<file path="config.mk">
export PLATFORM = ihp-sg13g2
export DESIGN_NAME = hazard_scoreboard
export DESIGN_NICKNAME = d
export VERILOG_FILES = /design/src/rtl/hazard_scoreboard.sv
export SDC_FILE = /design/constraint.sdc
export NUM_CORES = 1
export LEC_CHECK = 0
export ABC_AREA = 1
export BUFFER_PORTS_ARGS = -buffer_cell sg13g2_buf_2
export CAP_MARGIN = 15
export CORE_UTILIZATION = 50
export CTS_CLUSTER_SIZE = 6
export DETAILED_ROUTE_END_ITERATION = 10
export GPL_TIMING_DRIVEN = 0
export PLACE_DENSITY = 0.85
export RECOVER_POWER = 50
export SETUP_SLACK_MARGIN = 0.15
export SLEW_MARGIN = 10
export SYNTH_ARGS = -nofsm -noshare
export SYNTH_HDL_FRONTEND = slang
export SYNTH_SLANG_ARGS = --single-unit
</file>
<file path="constraint.sdc">
create_clock -name clk -period 3.1 [get_ports clk]
set_clock_uncertainty 0.1 [all_clocks]
set_input_delay 0.465 -clock clk [delete_from_list [all_inputs] [get_ports clk]]
set_output_delay 0.465 -clock clk [all_outputs]
set_load 0.01 [all_outputs]
</file>
<file path="src/rtl/hazard_scoreboard.sv">
// Hazard controller for the in-order pipeline: tracks in-flight destinations from EX
// through writeback and derives load-use stalls, flush control and operand forwarding.
module hazard_scoreboard #(
    parameter int XLEN       = 32,
    parameter int FWD_STAGES = 2,
    parameter int LOAD_LAT   = 1,
    parameter int CNT_W      = 16
) (
    input  logic                       clk,
    input  logic                       rst,
    input  logic                       id_valid,
    input  logic [4:0]                 id_rs1,
    input  logic [4:0]                 id_rs2,
    input  logic [4:0]                 id_rd,
    input  logic                       id_use_rs1,
    input  logic                       id_use_rs2,
    input  logic                       id_regwen,
    input  logic                       id_is_load,
    input  logic                       ex_flush,
    input  logic [XLEN-1:0]            ex_rf_data1,
    input  logic [XLEN-1:0]            ex_rf_data2,
    input  logic [FWD_STAGES*XLEN-1:0] stg_data,
    output logic                       stall,
    output logic                       flush,
    output logic [2:0]                 fwd_a_sel,
    output logic [2:0]                 fwd_b_sel,
    output logic [XLEN-1:0]            ex_op_a,
    output logic [XLEN-1:0]            ex_op_b,
    output logic [CNT_W-1:0]           stall_cnt,
    output logic [CNT_W-1:0]           flush_cnt
);

    typedef struct packed {
        logic       valid;
        logic [4:0] rd;
        logic       regwen;
        logic       is_load;
        logic [4:0] rs1;
        logic [4:0] rs2;
        logic       use_rs1;
        logic       use_rs2;
    } sb_entry_t;

    // Entry 0 is EX; entry k is post-EX stage k.
    sb_entry_t        sb_r [0:FWD_STAGES];
    sb_entry_t        entry0_next_s;
    logic [CNT_W-1:0] stall_cnt_r;
    logic [CNT_W-1:0] flush_cnt_r;
    logic             load_use_s;
    logic             stall_s;
    logic             flush_s;
    logic [2:0]       fwd_a_sel_s;
    logic [2:0]       fwd_b_sel_s;
    logic [XLEN-1:0]  op_a_s;
    logic [XLEN-1:0]  op_b_s;
    logic             unused_s;

    function automatic logic producer_match(sb_entry_t p, logic [4:0] src);
        return p.valid && p.regwen && (p.rd != 5'd0) && (p.rd == src);
    endfunction

    // A load still inside its latency window has no forwardable data yet.
    function automatic logic fwd_ok(sb_entry_t p, int k, logic [4:0] src);
        return producer_match(p, src) && !(p.is_load && (k <= LOAD_LAT));
    endfunction

    // Load-use detection against loads still short of their latency.
    always_comb begin
        load_use_s = 1'b0;
        for (int s = 0; s < LOAD_LAT; s++) begin
            if (sb_r[s].is_load &&
                ((id_use_rs1 && producer_match(sb_r[s], id_rs1)) ||
                 (id_use_rs2 && producer_match(sb_r[s], id_rs2)))) begin
                load_use_s = 1'b1;
            end else begin
                load_use_s = load_use_s;
            end
        end
        stall_s = rst && id_valid && !ex_flush && load_use_s;
        flush_s = rst && ex_flush;
    end

    // Forward select: walking oldest to youngest leaves the youngest match in place.
    always_comb begin
        fwd_a_sel_s = 3'd0;
        fwd_b_sel_s = 3'd0;
        for (int k = FWD_STAGES; k >= 1; k--) begin
            if (sb_r[0].use_rs1 && fwd_ok(sb_r[k], k, sb_r[0].rs1)) begin
                fwd_a_sel_s = 3'(k);
            end else begin
                fwd_a_sel_s = fwd_a_sel_s;
            end
            if (sb_r[0].use_rs2 && fwd_ok(sb_r[k], k, sb_r[0].rs2)) begin
                fwd_b_sel_s = 3'(k);
            end else begin
                fwd_b_sel_s = fwd_b_sel_s;
            end
        end
        if (!rst) begin
            fwd_a_sel_s = 3'd0;
            fwd_b_sel_s = 3'd0;
        end else begin
            fwd_a_sel_s = fwd_a_sel_s;
            fwd_b_sel_s = fwd_b_sel_s;
        end
    end

    // EX operand muxes.
    always_comb begin
        op_a_s = ex_rf_data1;
        op_b_s = ex_rf_data2;
        for (int k = 1; k <= FWD_STAGES; k++) begin
            if (fwd_a_sel_s == 3'(k)) begin
                op_a_s = stg_data[(k-1)*XLEN +: XLEN];
            end else begin
                op_a_s = op_a_s;
            end
            if (fwd_b_sel_s == 3'(k)) begin
                op_b_s = stg_data[(k-1)*XLEN +: XLEN];
            end else begin
                op_b_s = op_b_s;
            end
        end
    end

    // Next EX entry: the ID instruction, or a bubble on stall/flush/empty ID.
    always_comb begin
        entry0_next_s = '0;
        if (id_valid && !stall_s && !ex_flush) begin
            entry0_next_s.valid   = 1'b1;
            entry0_next_s.rd      = id_rd;
            entry0_next_s.regwen  = id_regwen;
            entry0_next_s.is_load = id_is_load;
            entry0_next_s.rs1     = id_rs1;
            entry0_next_s.rs2     = id_rs2;
            entry0_next_s.use_rs1 = id_use_rs1;
            entry0_next_s.use_rs2 = id_use_rs2;
        end else begin
            entry0_next_s = '0;
        end
    end

    // Scoreboard shift and saturating event counters.
    always_ff @(posedge clk) begin
        if (!rst) begin
            for (int k = 0; k <= FWD_STAGES; k++) begin
                sb_r[k] <= '0;
            end
            stall_cnt_r <= '0;
            flush_cnt_r <= '0;
        end else begin
            sb_r[0] <= entry0_next_s;
            for (int k = 1; k <= FWD_STAGES; k++) begin
                sb_r[k] <= sb_r[k-1];
            end
            if (stall_s && (stall_cnt_r != {CNT_W{1'b1}})) begin
                stall_cnt_r <= stall_cnt_r + CNT_W'(1);
            end
            if (flush_s && (flush_cnt_r != {CNT_W{1'b1}})) begin
                flush_cnt_r <= flush_cnt_r + CNT_W'(1);
            end
        end
    end

    // Fields carried for completeness but not consumed by every stage.
    always_comb begin
        unused_s = 1'b0;
        for (int k = 0; k <= FWD_STAGES; k++) begin
            unused_s = unused_s ^ (^sb_r[k]);
        end
    end

    assign stall     = stall_s;
    assign flush     = flush_s;
    assign fwd_a_sel = fwd_a_sel_s;
    assign fwd_b_sel = fwd_b_sel_s;
    assign ex_op_a   = op_a_s;
    assign ex_op_b   = op_b_s;
    assign stall_cnt = stall_cnt_r;
    assign flush_cnt = flush_cnt_r;

endmodule
</file>
==> flow_summary.toml, run 1 <==
[run_status]
status = "finished with violations"
violated_checks = "max-fanout violations"

[floorplan]
floorplan.initialDensity_pct = 51.3
chip_width_um = 162
tapcell_count = 0
top_level_ports = 255
fp.dieArea_mm2 = 0.0264
row_count = 33
floorplan.core_area_mm2 = 0.0158
chipHeight_um = 162

[sta]
worst_slew_margin_rel_pct = 89.4
report.final.hold_viol_count = 0
post_layout_worst_setup_margin_ns = 0.399
grt_setup_unrepaired = "false"
fmaxAchievable_ghz = 0.370
finalWorstPathRequiredPeriod_ns = 2.70
worst_pin_slew_ns = 0.265
slew_violations = 0
setup_total_negative_slack_ns = 0
drv_fanout = 1
setup-violations-final = 0
min_period_over_period_pct = 87.1

[power_and_ir_drop]
vdd_ir_drop_max_mv = 5.49
power.density_cell_area_mw_per_mm2 = 178
cellLeakagePower_uw = 0.326

[route]
detail_route.drc_violations = 0
initial_drc_count = 396
drtAntennaViolNets = 0
dr_total_vias = 5645
vias_per_cell = 5.54
postRouteWirelength_um = 24400
detail_route.wl_per_cell_um = 23.9
drt_first_pass_iters = 5

[yosys]
syn-instance-count = 634
post_synth.cell_area_avg_um2 = 12.8
post-synth-top-area-cell = "dfrbpq_1"
synth_top_cell_area_share_pct = 40.5
yosys.cell_types.count = 27
synth-seq-cells = 67
ys_seq_area_share_pct = 40.5
post_synth_most_frequent_cells = "nand2_1 (119), o21ai_1 (75), inv_1 (71), a22oi_1 (70), dfrbpq_1 (67)"
synth.yosys.warnings = 2
postSynth.topFlopCell = "dfrbpq_1"
yosys-top-cells-area = "dfrbpq_1 (41%), nand2_1 (11%), a22oi_1 (9.4%), o21ai_1 (8.4%), nor2_1 (5.0%)"
post-synth-top-count-cell = "nand2_1"
post_synth_instance_area_mm2 = 0.00811

[grt]
groute.usage.overall_pct = 12.2
pin_count_of_the_biggest_net_entering_global_routing = 17
total_gr_overflow = 0
grt_first_pass_wirelength_um = 36500
grt_antenna_before_repair = 0
via_count_of_the_first_global_routing_pass = 5276

[worst_hold_path]
hold_depth = 2
timing.hold.worst.start = "sb_r[0][19]$_SDFF_PN0_"
hold_end = "sb_r[0][39]$_SDFF_PN0_"
min_path_type = "reg2reg"

[final_layout]
num-fill-cells = 826
final_util_pct = 72.7
final_layout_size_suffix_gt1_share_pct = 23.3
antenna_cells = 0
final_net_count = 1159
post-route-cell-area_mm2 = 0.0115
areaGrowthSynthToFinish_pct = 41.7

[place]
place.detailed.hpwl_um = 20700
port_buffers = 251
routabilityCongestion = 0.528
preCtsSetupSlack_ns = 0.410
dpl-instance-area_mm2 = 0.0111

[critical_path]
slowest_stage_cell_crit_path = "buf_1"
critical_path.max_fanout = 8
r2r-start = "stall_cnt[0]$_SDFFE_PN0P_"
reg2reg_depth = 14
setup.worst_path.class = "in2out"
endpoint_kind = "output port"
setup.reg_to_reg.worst_slack_ns = 0.50
cp_data_required_time_ns = 2.53
data_arrival_time_at_the_worst_slack_endpoint_ns = 2.14
timing.critical_path.from_type = "primary input"
crit_path_cell_trace = "buf_1 -> nand2_1 -> a21oi_1 -> nand4_1 -> nor4_1 -> and2_1 -> buf_1 -> buf_1 -> buf_1 -> buf_1 -> buf_1 -> a22oi_1 -> o21ai_1 -> buf_2"
crit_path_max_incr_delay_ns = 0.21
r2r-end = "stall_cnt[2]$_SDFFE_PN0P_"
crit_path_frequent_cell = "buf_1"

[clock_tree]
cts_root_buffer = "buf_4"
path_clk_slew_ns = 0.03
cts_buffer_depth = 2
cts_buf_count = 17
cts.repair.resized = 0
clkSinkCount = 67
cts_htree_levels = 4
hold_buffers = 0
cts_setup_buffers = 0
insertion_delay_ns = 0.33
cts_tree = "done"

[run]
drv.max_cap_violation_count = 0
==> cells in the final DEF (no fill, tap or decap), types with 9 or more instances in the layout <==
| cell | count |
|---|---|
| buf_2 | 216 |
| nor2_1 | 56 |
| buf_1 | 113 |
| nand2_1 | 121 |
| buf_8 | 17 |
| nor2b_1 | 20 |
| o21ai_1 | 75 |
| nand3_1 | 22 |
| xnor2_1 | 9 |
| dfrbpq_1 | 67 |
| a21oi_1 | 26 |
| a22oi_1 | 70 |
| tiehi | 67 |
| inv_1 | 84 |
| nor3_1 | 17 |
==> critical path: cells and delay by family <==
| kind | cells | cell delay (ns) |
|---|---|---|
| compound gates | 3 | 0.27 |
| simple gates | 4 | 0.44 |
| buf+inv | 7 | 0.96 |
==> worst max path at each step <==
| stage | start | endpoint | cells past startpoint |
|---|---|---|---|
| floorplan | rst | ex_op_a[22] | 10 |
| global placement | rst | ex_op_a[10] | 12 |
| detailed placement | rst | ex_op_a[10] | 14 |
| CTS | rst | ex_op_a[10] | 14 |
| global route | sb_r[0][35]$_SDFF_PN0_ | ex_op_b[10] | 13 |
| finish | rst | ex_op_a[10] | 14 |
==> registers in the layout (all words and copies together), names as in the netlist <==
signal     flops
sb_r          35
flush_cnt     16
stall_cnt     16
==> through the flow <==
step | cells | hold WS [ns] | power, µW
after floorplan | 701 | 0.146 | 1280
after global placement | 952 | 0.150 | 1390
after detailed placement | 989 | 0.158 | 1400
after CTS | 1019 | 0.169 | 2050
after global routing | 1019 | 0.149 | 2110
final | 1019 | 0.167 | 2040
==> layer usage <==
layer / up-vias / track usage, % / wire length [µm]
Metal5: - / 0 / 51
Metal1: 2889 / - / -
Metal4: 4 / 0.138 / 1230
Metal3: 234 / 19.7 / 11600
Metal2: 2518 / 30.2 / 11500
==> where the power goes <==
part,total (µW),switching [µW],internal (µW)
Sequential,1190,6.56,1180
Clock,650,248,401
Combinational,200,99.6,101
==> cell type report <==
class	instances	area (µm²)	share of cell area (%)
multi-input cells	450	4020	35.0
flip-flops and latches	67	3280	28.6
clock inverters	13	70.8	0.616
plain buffers	43	336	2.92
tie cells	69	501	4.36
inverters	72	405	3.52
clock buffers	17	392	3.41
repair buffers	288	2480	21.6
==> logic make-up after synthesis <==
logic type / Yosys count / share of synthesized area, %
flip-flops: 67 / 40.5
AND/OR/NAND/NOR: 262 / 26.4
buffers and inverters: 115 / 9.22
XOR/XNOR: 14 / 2.51
other: 2 / 0.179
AO/OA/AOI/OAI: 174 / 21.2
(Power assumes the default switching activity.)
==> inputs of run 2 (changes only) <==
--- a/config.mk
+++ b/config.mk
@@ -8,11 +8,13 @@
 export ABC_AREA = 1
 export BUFFER_PORTS_ARGS = -buffer_cell sg13g2_buf_2
 export CAP_MARGIN = 15
-export CORE_UTILIZATION = 50
+export CELL_PAD_IN_SITES_DETAIL_PLACEMENT = 1
+export CELL_PAD_IN_SITES_GLOBAL_PLACEMENT = 2
+export CORE_UTILIZATION = 27
 export CTS_CLUSTER_SIZE = 6
 export DETAILED_ROUTE_END_ITERATION = 10
 export GPL_TIMING_DRIVEN = 0
-export PLACE_DENSITY = 0.85
+export PLACE_DENSITY_LB_ADDON = 0.1
 export RECOVER_POWER = 50
 export SETUP_SLACK_MARGIN = 0.15
 export SLEW_MARGIN = 10
==> constraint.sdc (replaced) <==
create_clock -name clk -period 2.6 [get_ports clk]
set_clock_uncertainty 0.1 [all_clocks]
set_input_delay 0 -clock clk [delete_from_list [all_inputs] [get_ports clk]]
set_output_delay 0 -clock clk [all_outputs]
set_load 0.01 [all_outputs]
==> run 2 against run 1 <==
Non-clock buffer count up 29. Critical path depth is 2 higher. Sequential power rose by 19%. Combinational power increased by 35%. First-iteration DRC count down 40%. Critical path type is now reg2reg. Final area grew 7.1%. Final cell count rose by 2.8%. Register-to-register slack worse by 0.25 ns. Wire length up 24%. The flow still finishes with violations (max-fanout violations). Die area rose by 65%. Worst hold slack lost 0.037 ns.
==> flow_summary.toml, run 2 (synthesis results as in run 1) <==
[sta]
hold_slack_ns = 0.130
fmaxAchievable_ghz = 0.425
setup_total_negative_slack_ns = 0
worst_pin_slew_ns = 0.246
worst_slew_margin_rel_pct = 90.2
finalWorstPathRequiredPeriod_ns = 2.35
report.final.hold_viol_count = 0
min_period_over_period_pct = 90.6
drv_fanout = 1
grt_setup_unrepaired = "false"
slew_violations = 0
setup-violations-final = 0

[route]
initial_drc_count = 237
postRouteWirelength_um = 30300
detail_route.drc_violations = 0
drtAntennaViolNets = 0
dr_total_vias = 5593
detail_route.wl_per_cell_um = 28.9
drt_first_pass_iters = 4
vias_per_cell = 5.34

[final_layout]
layout.cells.most_common_list = "buf_2 (209), buf_1 (123), nand2_1 (119), inv_1 (84), o21ai_1 (75)"
areaGrowthSynthToFinish_pct = 51.8
largest-register = "sb_r"
max_reg_flops = 35
final_net_count = 1188
antenna_cells = 0
final_common_cell = "buf_2"
final_layout_size_suffix_gt1_share_pct = 22.6

[critical_path]
crit_path_frequent_cell = "buf_2"
timing.critical_path.from_type = "register"
setup.worst_path.class = "reg2reg"
critical_path.max_fanout = 8
r2r-start = "stall_cnt[0]$_SDFFE_PN0P_"
data_arrival_time_at_the_worst_slack_endpoint_ns = 2.43
crit_path_max_incr_delay_ns = 0.22
crit_path_cell_trace = "nand2_2 -> nor3_1 -> nand4_1 -> buf_2 -> nor3_2 -> nand3_1 -> buf_2 -> nor3_2 -> nand3_1 -> nand2_2 -> buf_8 -> buf_2 -> inv_8 -> buf_1 -> a21oi_1 -> nor2_1"
cp_data_required_time_ns = 2.67
slowest_stage_cell_crit_path = "dfrbpq_1"
critical_path.n_buffers_inverters = 6
endpoint_kind = "register"
worstSetupStartpoint = "stall_cnt[0]$_SDFFE_PN0P_"
critical-path-top-delay-family = "simple AND/OR/NAND/NOR gates"

[clock_tree]
cts_root_buffer = "buf_8"
insertion_delay_ns = 0.30
path_clk_slew_ns = 0.03
clkSinkCount = 67
cts_buffer_depth = 2
cts_buf_count = 17
cts_tree = "done"
cts_htree_levels = 4

[floorplan]
chipHeight_um = 208
floorplan.core_area_mm2 = 0.0294
row_count = 45
chip_width_um = 208
top_level_ports = 255
fp.dieArea_mm2 = 0.0434
floorplan.initialDensity_pct = 27.6
tapcell_count = 0

[grt]
via_count_of_the_first_global_routing_pass = 5991
grt_antenna_before_repair = 0
groute.usage.overall_pct = 8.97
total_gr_overflow = 0
grt_first_pass_wirelength_um = 43800
pin_count_of_the_biggest_net_entering_global_routing = 17

[worst_hold_path]
min_path_type = "in2out"
timing.hold.worst.start = "ex_rf_data1[28]"

[power_and_ir_drop]
vdd_ir_drop_max_mv = 3.47
power.density_cell_area_mw_per_mm2 = 244
cellLeakagePower_uw = 1.03

[run_status]
status = "finished with violations"
violated_checks = "max-fanout violations"

[place]
routabilityCongestion = 0.524
port_buffers = 251
place.detailed.hpwl_um = 25800

[run]
drv.max_cap_violation_count = 0
## run 2: cell types whose count changed in the layout (fill, tap and decap cells not counted), sizes merged
cell	before	now
buf	347	352
dlygate4sd3	0	25
dlygate4sd2	1	0
## run 2: cell type report
| type | instances | area, µm² |
|---|---|---|
| flip-flops and latches | 67 | 3280 |
| clock inverters | 13 | 70.8 |
| fillers | 2285 | 17100 |
| clock buffers | 17 | 749 |
| tie cells | 69 | 501 |
| multi-input cells | 450 | 4050 |
| repair buffers | 317 | 2910 |
| plain buffers | 43 | 343 |
| inverters | 72 | 405 |
## run 2: through the flow
stage	worst slack, ns	power [µW]	std cells	instance area (µm²)	util [%]
6_report	0.245	3000	1048	12300	41.9
5_1_grt	0.0568	3110	1048	12300	41.9
4_1_cts	0.233	3030	1044	12400	42.1
3_5_place_dp	0.165	1680	989	11100	37.9
3_3_place_gp	0.622	1670	952	10900	37.0
2_1_floorplan	0.962	1530	701	8590	-
## run 2: worst paths after layout
check | endpoint | slack (ns) | depth (start not counted)
min reg2reg | sb_r[0][53]$_SDFF_PN0_ | 0.17 | 2
max | stall_cnt[6]$_SDFFE_PN0P_ | 0.25 | 16
max reg2reg | stall_cnt[6]$_SDFFE_PN0P_ | 0.25 | 16
min | ex_op_a[28] | 0.13 | 4
## run 2: where the power goes
part | switching, µW | total (µW) | internal (µW)
Combinational | 132 | 270 | 138
Clock | 372 | 1310 | 934
Sequential | 9.02 | 1420 | 1410
## run 2: worst reg2reg max path, delay by kind of cell (launching register included)
kind | cells | stage delay (ns)
flops | 1 | 0.22
simple gates | 9 | 1.14
compound gates | 1 | 0.11
buf+inv | 6 | 0.67
## run 2: what timing repair did
item,4_1_cts,5_1_grt
pin swaps,1,2
endpoints found under the hold margin,23,0
hold buffers,25,0
gates resized for setup,1,2
setup endpoints to repair,3,14
setup buffers,0,4
## run 2: per-layer routing
metal / global-route usage [%] / wire [µm] / up-vias
Metal1: - / - / 2943
Metal2: 22.0 / 15600 / 2555
Metal3: 14.5 / 14100 / 89
Metal4: 0.0820 / 503 / 6
Metal5: 0 / 47 / -
==> inputs of run 3 (changes only) <==
==> config.mk (replaced) <==
export PLATFORM = ihp-sg13g2
export DESIGN_NAME = hazard_scoreboard
export DESIGN_NICKNAME = d
export VERILOG_FILES = /design/src/rtl/hazard_scoreboard.sv
export SDC_FILE = /design/constraint.sdc
export NUM_CORES = 1
export LEC_CHECK = 0
export ABC_AREA = 1
export CAP_MARGIN = 15
export CELL_PAD_IN_SITES_DETAIL_PLACEMENT = 0
export CELL_PAD_IN_SITES_GLOBAL_PLACEMENT = 1
export CORE_UTILIZATION = 45
export CTS_CLUSTER_SIZE = 6
export DETAILED_ROUTE_END_ITERATION = 10
export DONT_BUFFER_PORTS = 1
export GPL_TIMING_DRIVEN = 0
export PLACE_DENSITY_LB_ADDON = 0.1
export RECOVER_POWER = 50
export SETUP_SLACK_MARGIN = 0.02
export SLEW_MARGIN = 10
export SYNTH_ARGS = -nofsm -noshare
export SYNTH_HDL_FRONTEND = slang
export SYNTH_SLANG_ARGS = --single-unit
==> run 3 against run 2 <==
The flow still finishes with violations (max-fanout violations). Worst hold slack worse by 0.11 ns. Sequential share of layout area up 7.1 points. Setup slack better by 0.041 ns. Clock power is 41% lower. Critical path type unchanged.
==> flow_summary.toml, run 3 (synthesis results as in run 1) <==
[sta]
min_period_over_period_pct = 89.0
fmaxAchievable_ghz = 0.432
hold_slack_ns = 0.0213
worst_slew_margin_rel_pct = 89.6
worst_pin_slew_ns = 0.261
setup-violations-final = 0
slew_violations = 0
drv_fanout = 1
report.final.hold_viol_count = 0
finalWorstPathRequiredPeriod_ns = 2.31

[run_status]
violated_checks = "max-fanout violations"
status = "finished with violations"

[clock_tree]
cts.repair.resized = 0
cts_tree = "done"
insertion_delay_ns = 0.33
path_clk_slew_ns = 0.03
cts_root_buffer = "buf_4"
clkSinkCount = 67
cts_htree_levels = 4
cts_buf_count = 17
cts_buffer_depth = 2

[critical_path]
setup.worst_path.class = "reg2reg"
timing.critical_path.from_type = "register"
critical_path.max_fanout = 8
endpoint_kind = "register"
cp_data_required_time_ns = 2.71
data_arrival_time_at_the_worst_slack_endpoint_ns = 2.43

[place]
place.detailed.hpwl_um = 19000
dp.cells = 737
routabilityCongestion = 0.581
port_buffers = 0

[route]
detail_route.wl_per_cell_um = 28.5
postRouteWirelength_um = 22600
drt_first_pass_iters = 5
detail_route.drc_violations = 0
drtAntennaViolNets = 0
dr_total_vias = 4952
metal4_length_um = 1570
route.layer.metal2.wl_um = 10500
route.metal3.wl_um = 10600
vias_per_cell = 6.23
initial_drc_count = 374

[floorplan]
fp.dieArea_mm2 = 0.0286
row_count = 35
chip_width_um = 169
chipHeight_um = 169
top_level_ports = 255
floorplan.initialDensity_pct = 45.8
floorplan.core_area_mm2 = 0.0177
tapcell_count = 0

[final_layout]
final_layout_size_suffix_gt1_share_pct = 3.40
final-instance-count-excl-fill = 795
layout.cells.most_common_list = "nand2_1 (120), inv_1 (84), buf_1 (78), o21ai_1 (75), a22oi_1 (70)"
largest-register = "sb_r"
areaGrowthSynthToFinish_pct = 20.1
final_net_count = 935
final_common_cell = "nand2_1"
antenna_cells = 0
max_reg_flops = 35

[power_and_ir_drop]
vdd_ir_drop_max_mv = 3.71
power.density_cell_area_mw_per_mm2 = 241
cellLeakagePower_uw = 0.535

[grt]
grt_first_pass_wirelength_um = 34000
grt_antenna_before_repair = 0
via_count_of_the_first_global_routing_pass = 4658
pin_count_of_the_biggest_net_entering_global_routing = 17
total_gr_overflow = 0
groute.usage.overall_pct = 10.5

[worst_hold_path]
min_path_type = "in2out"

[run]
drv.max_cap_violation_count = 0
-- run 3: per-layer routing --
metal	vias to the layer above	track usage, %	share of wire, %
Metal5	-	0	0.13
Metal4	10	0.860	6.9
Metal3	284	16.6	47
Metal2	2220	25.6	46
Metal1	2438	-	-
-- run 3: area by class of cell --
type | instances | area [µm²]
fillers | 1038 | 7990
flip-flops and latches | 67 | 3280
tie cells | 69 | 501
repair buffers | 64 | 702
inverters | 72 | 405
clock buffers | 17 | 392
multi-input cells | 450 | 4040
clock inverters | 13 | 70.8
plain buffers | 43 | 336
-- run 3: path summary, 6_finish.rpt --
path,cells past startpoint,slack (ns),start,endpoint
setup reg to reg,15,0.29,stall_cnt[0]$_SDFFE_PN0P_,stall_cnt[12]$_SDFFE_PN0P_
hold / removal,2,0.02,stg_data[42],ex_op_b[10]
setup / recovery,15,0.29,stall_cnt[0]$_SDFFE_PN0P_,stall_cnt[12]$_SDFFE_PN0P_
hold reg to reg,2,0.16,sb_r[0][39]$_SDFF_PN0_,sb_r[0][59]$_SDFF_PN0_
-- run 3: critical path, stage by stage (launching register included) --
cell	delay, ns
dfrbpq_1	0.25
nand2_2	0.10
nor3_2	0.11
nand4_1	0.11
buf_2	0.12
nor3_2	0.12
nand3_1	0.20
nor3_2	0.15
nand3_1	0.17
nand2_2	0.09
buf_8	0.09
buf_1	0.23
inv_8	0.05
buf_1	0.15
a21oi_1	0.10
nor2_1	0.05
-- run 3: repair_timing --
item                       4_1_cts  5_1_grt
hold endpoints to repair        32        1
hold buffers                    25        1
setup buffers                    0        2
setup endpoints to repair        0        8
-- run 3: power by group --
| group | internal (µW) | switching, µW |
|---|---|---|
| combinational | 59.5 | 84.7 |
| sequential | 1410 | 9.65 |
| clock | 478 | 298 |
-- run 3: per-stage QoR --
stage	setup TNS, ns	utilization, %	setup WS [ns]	power [µW]	instance area [µm²]
2_1_floorplan	0	-	0.962	1530	8590
3_3_place_gp	0	48.5	0.649	1550	8590
3_5_place_dp	0	50.0	0.203	1560	8850
4_1_cts	0	54.9	0.196	2360	9730
5_1_grt	-0.00874	54.9	-0.00874	2430	9730
6_report	0	54.9	0.286	2340	9730
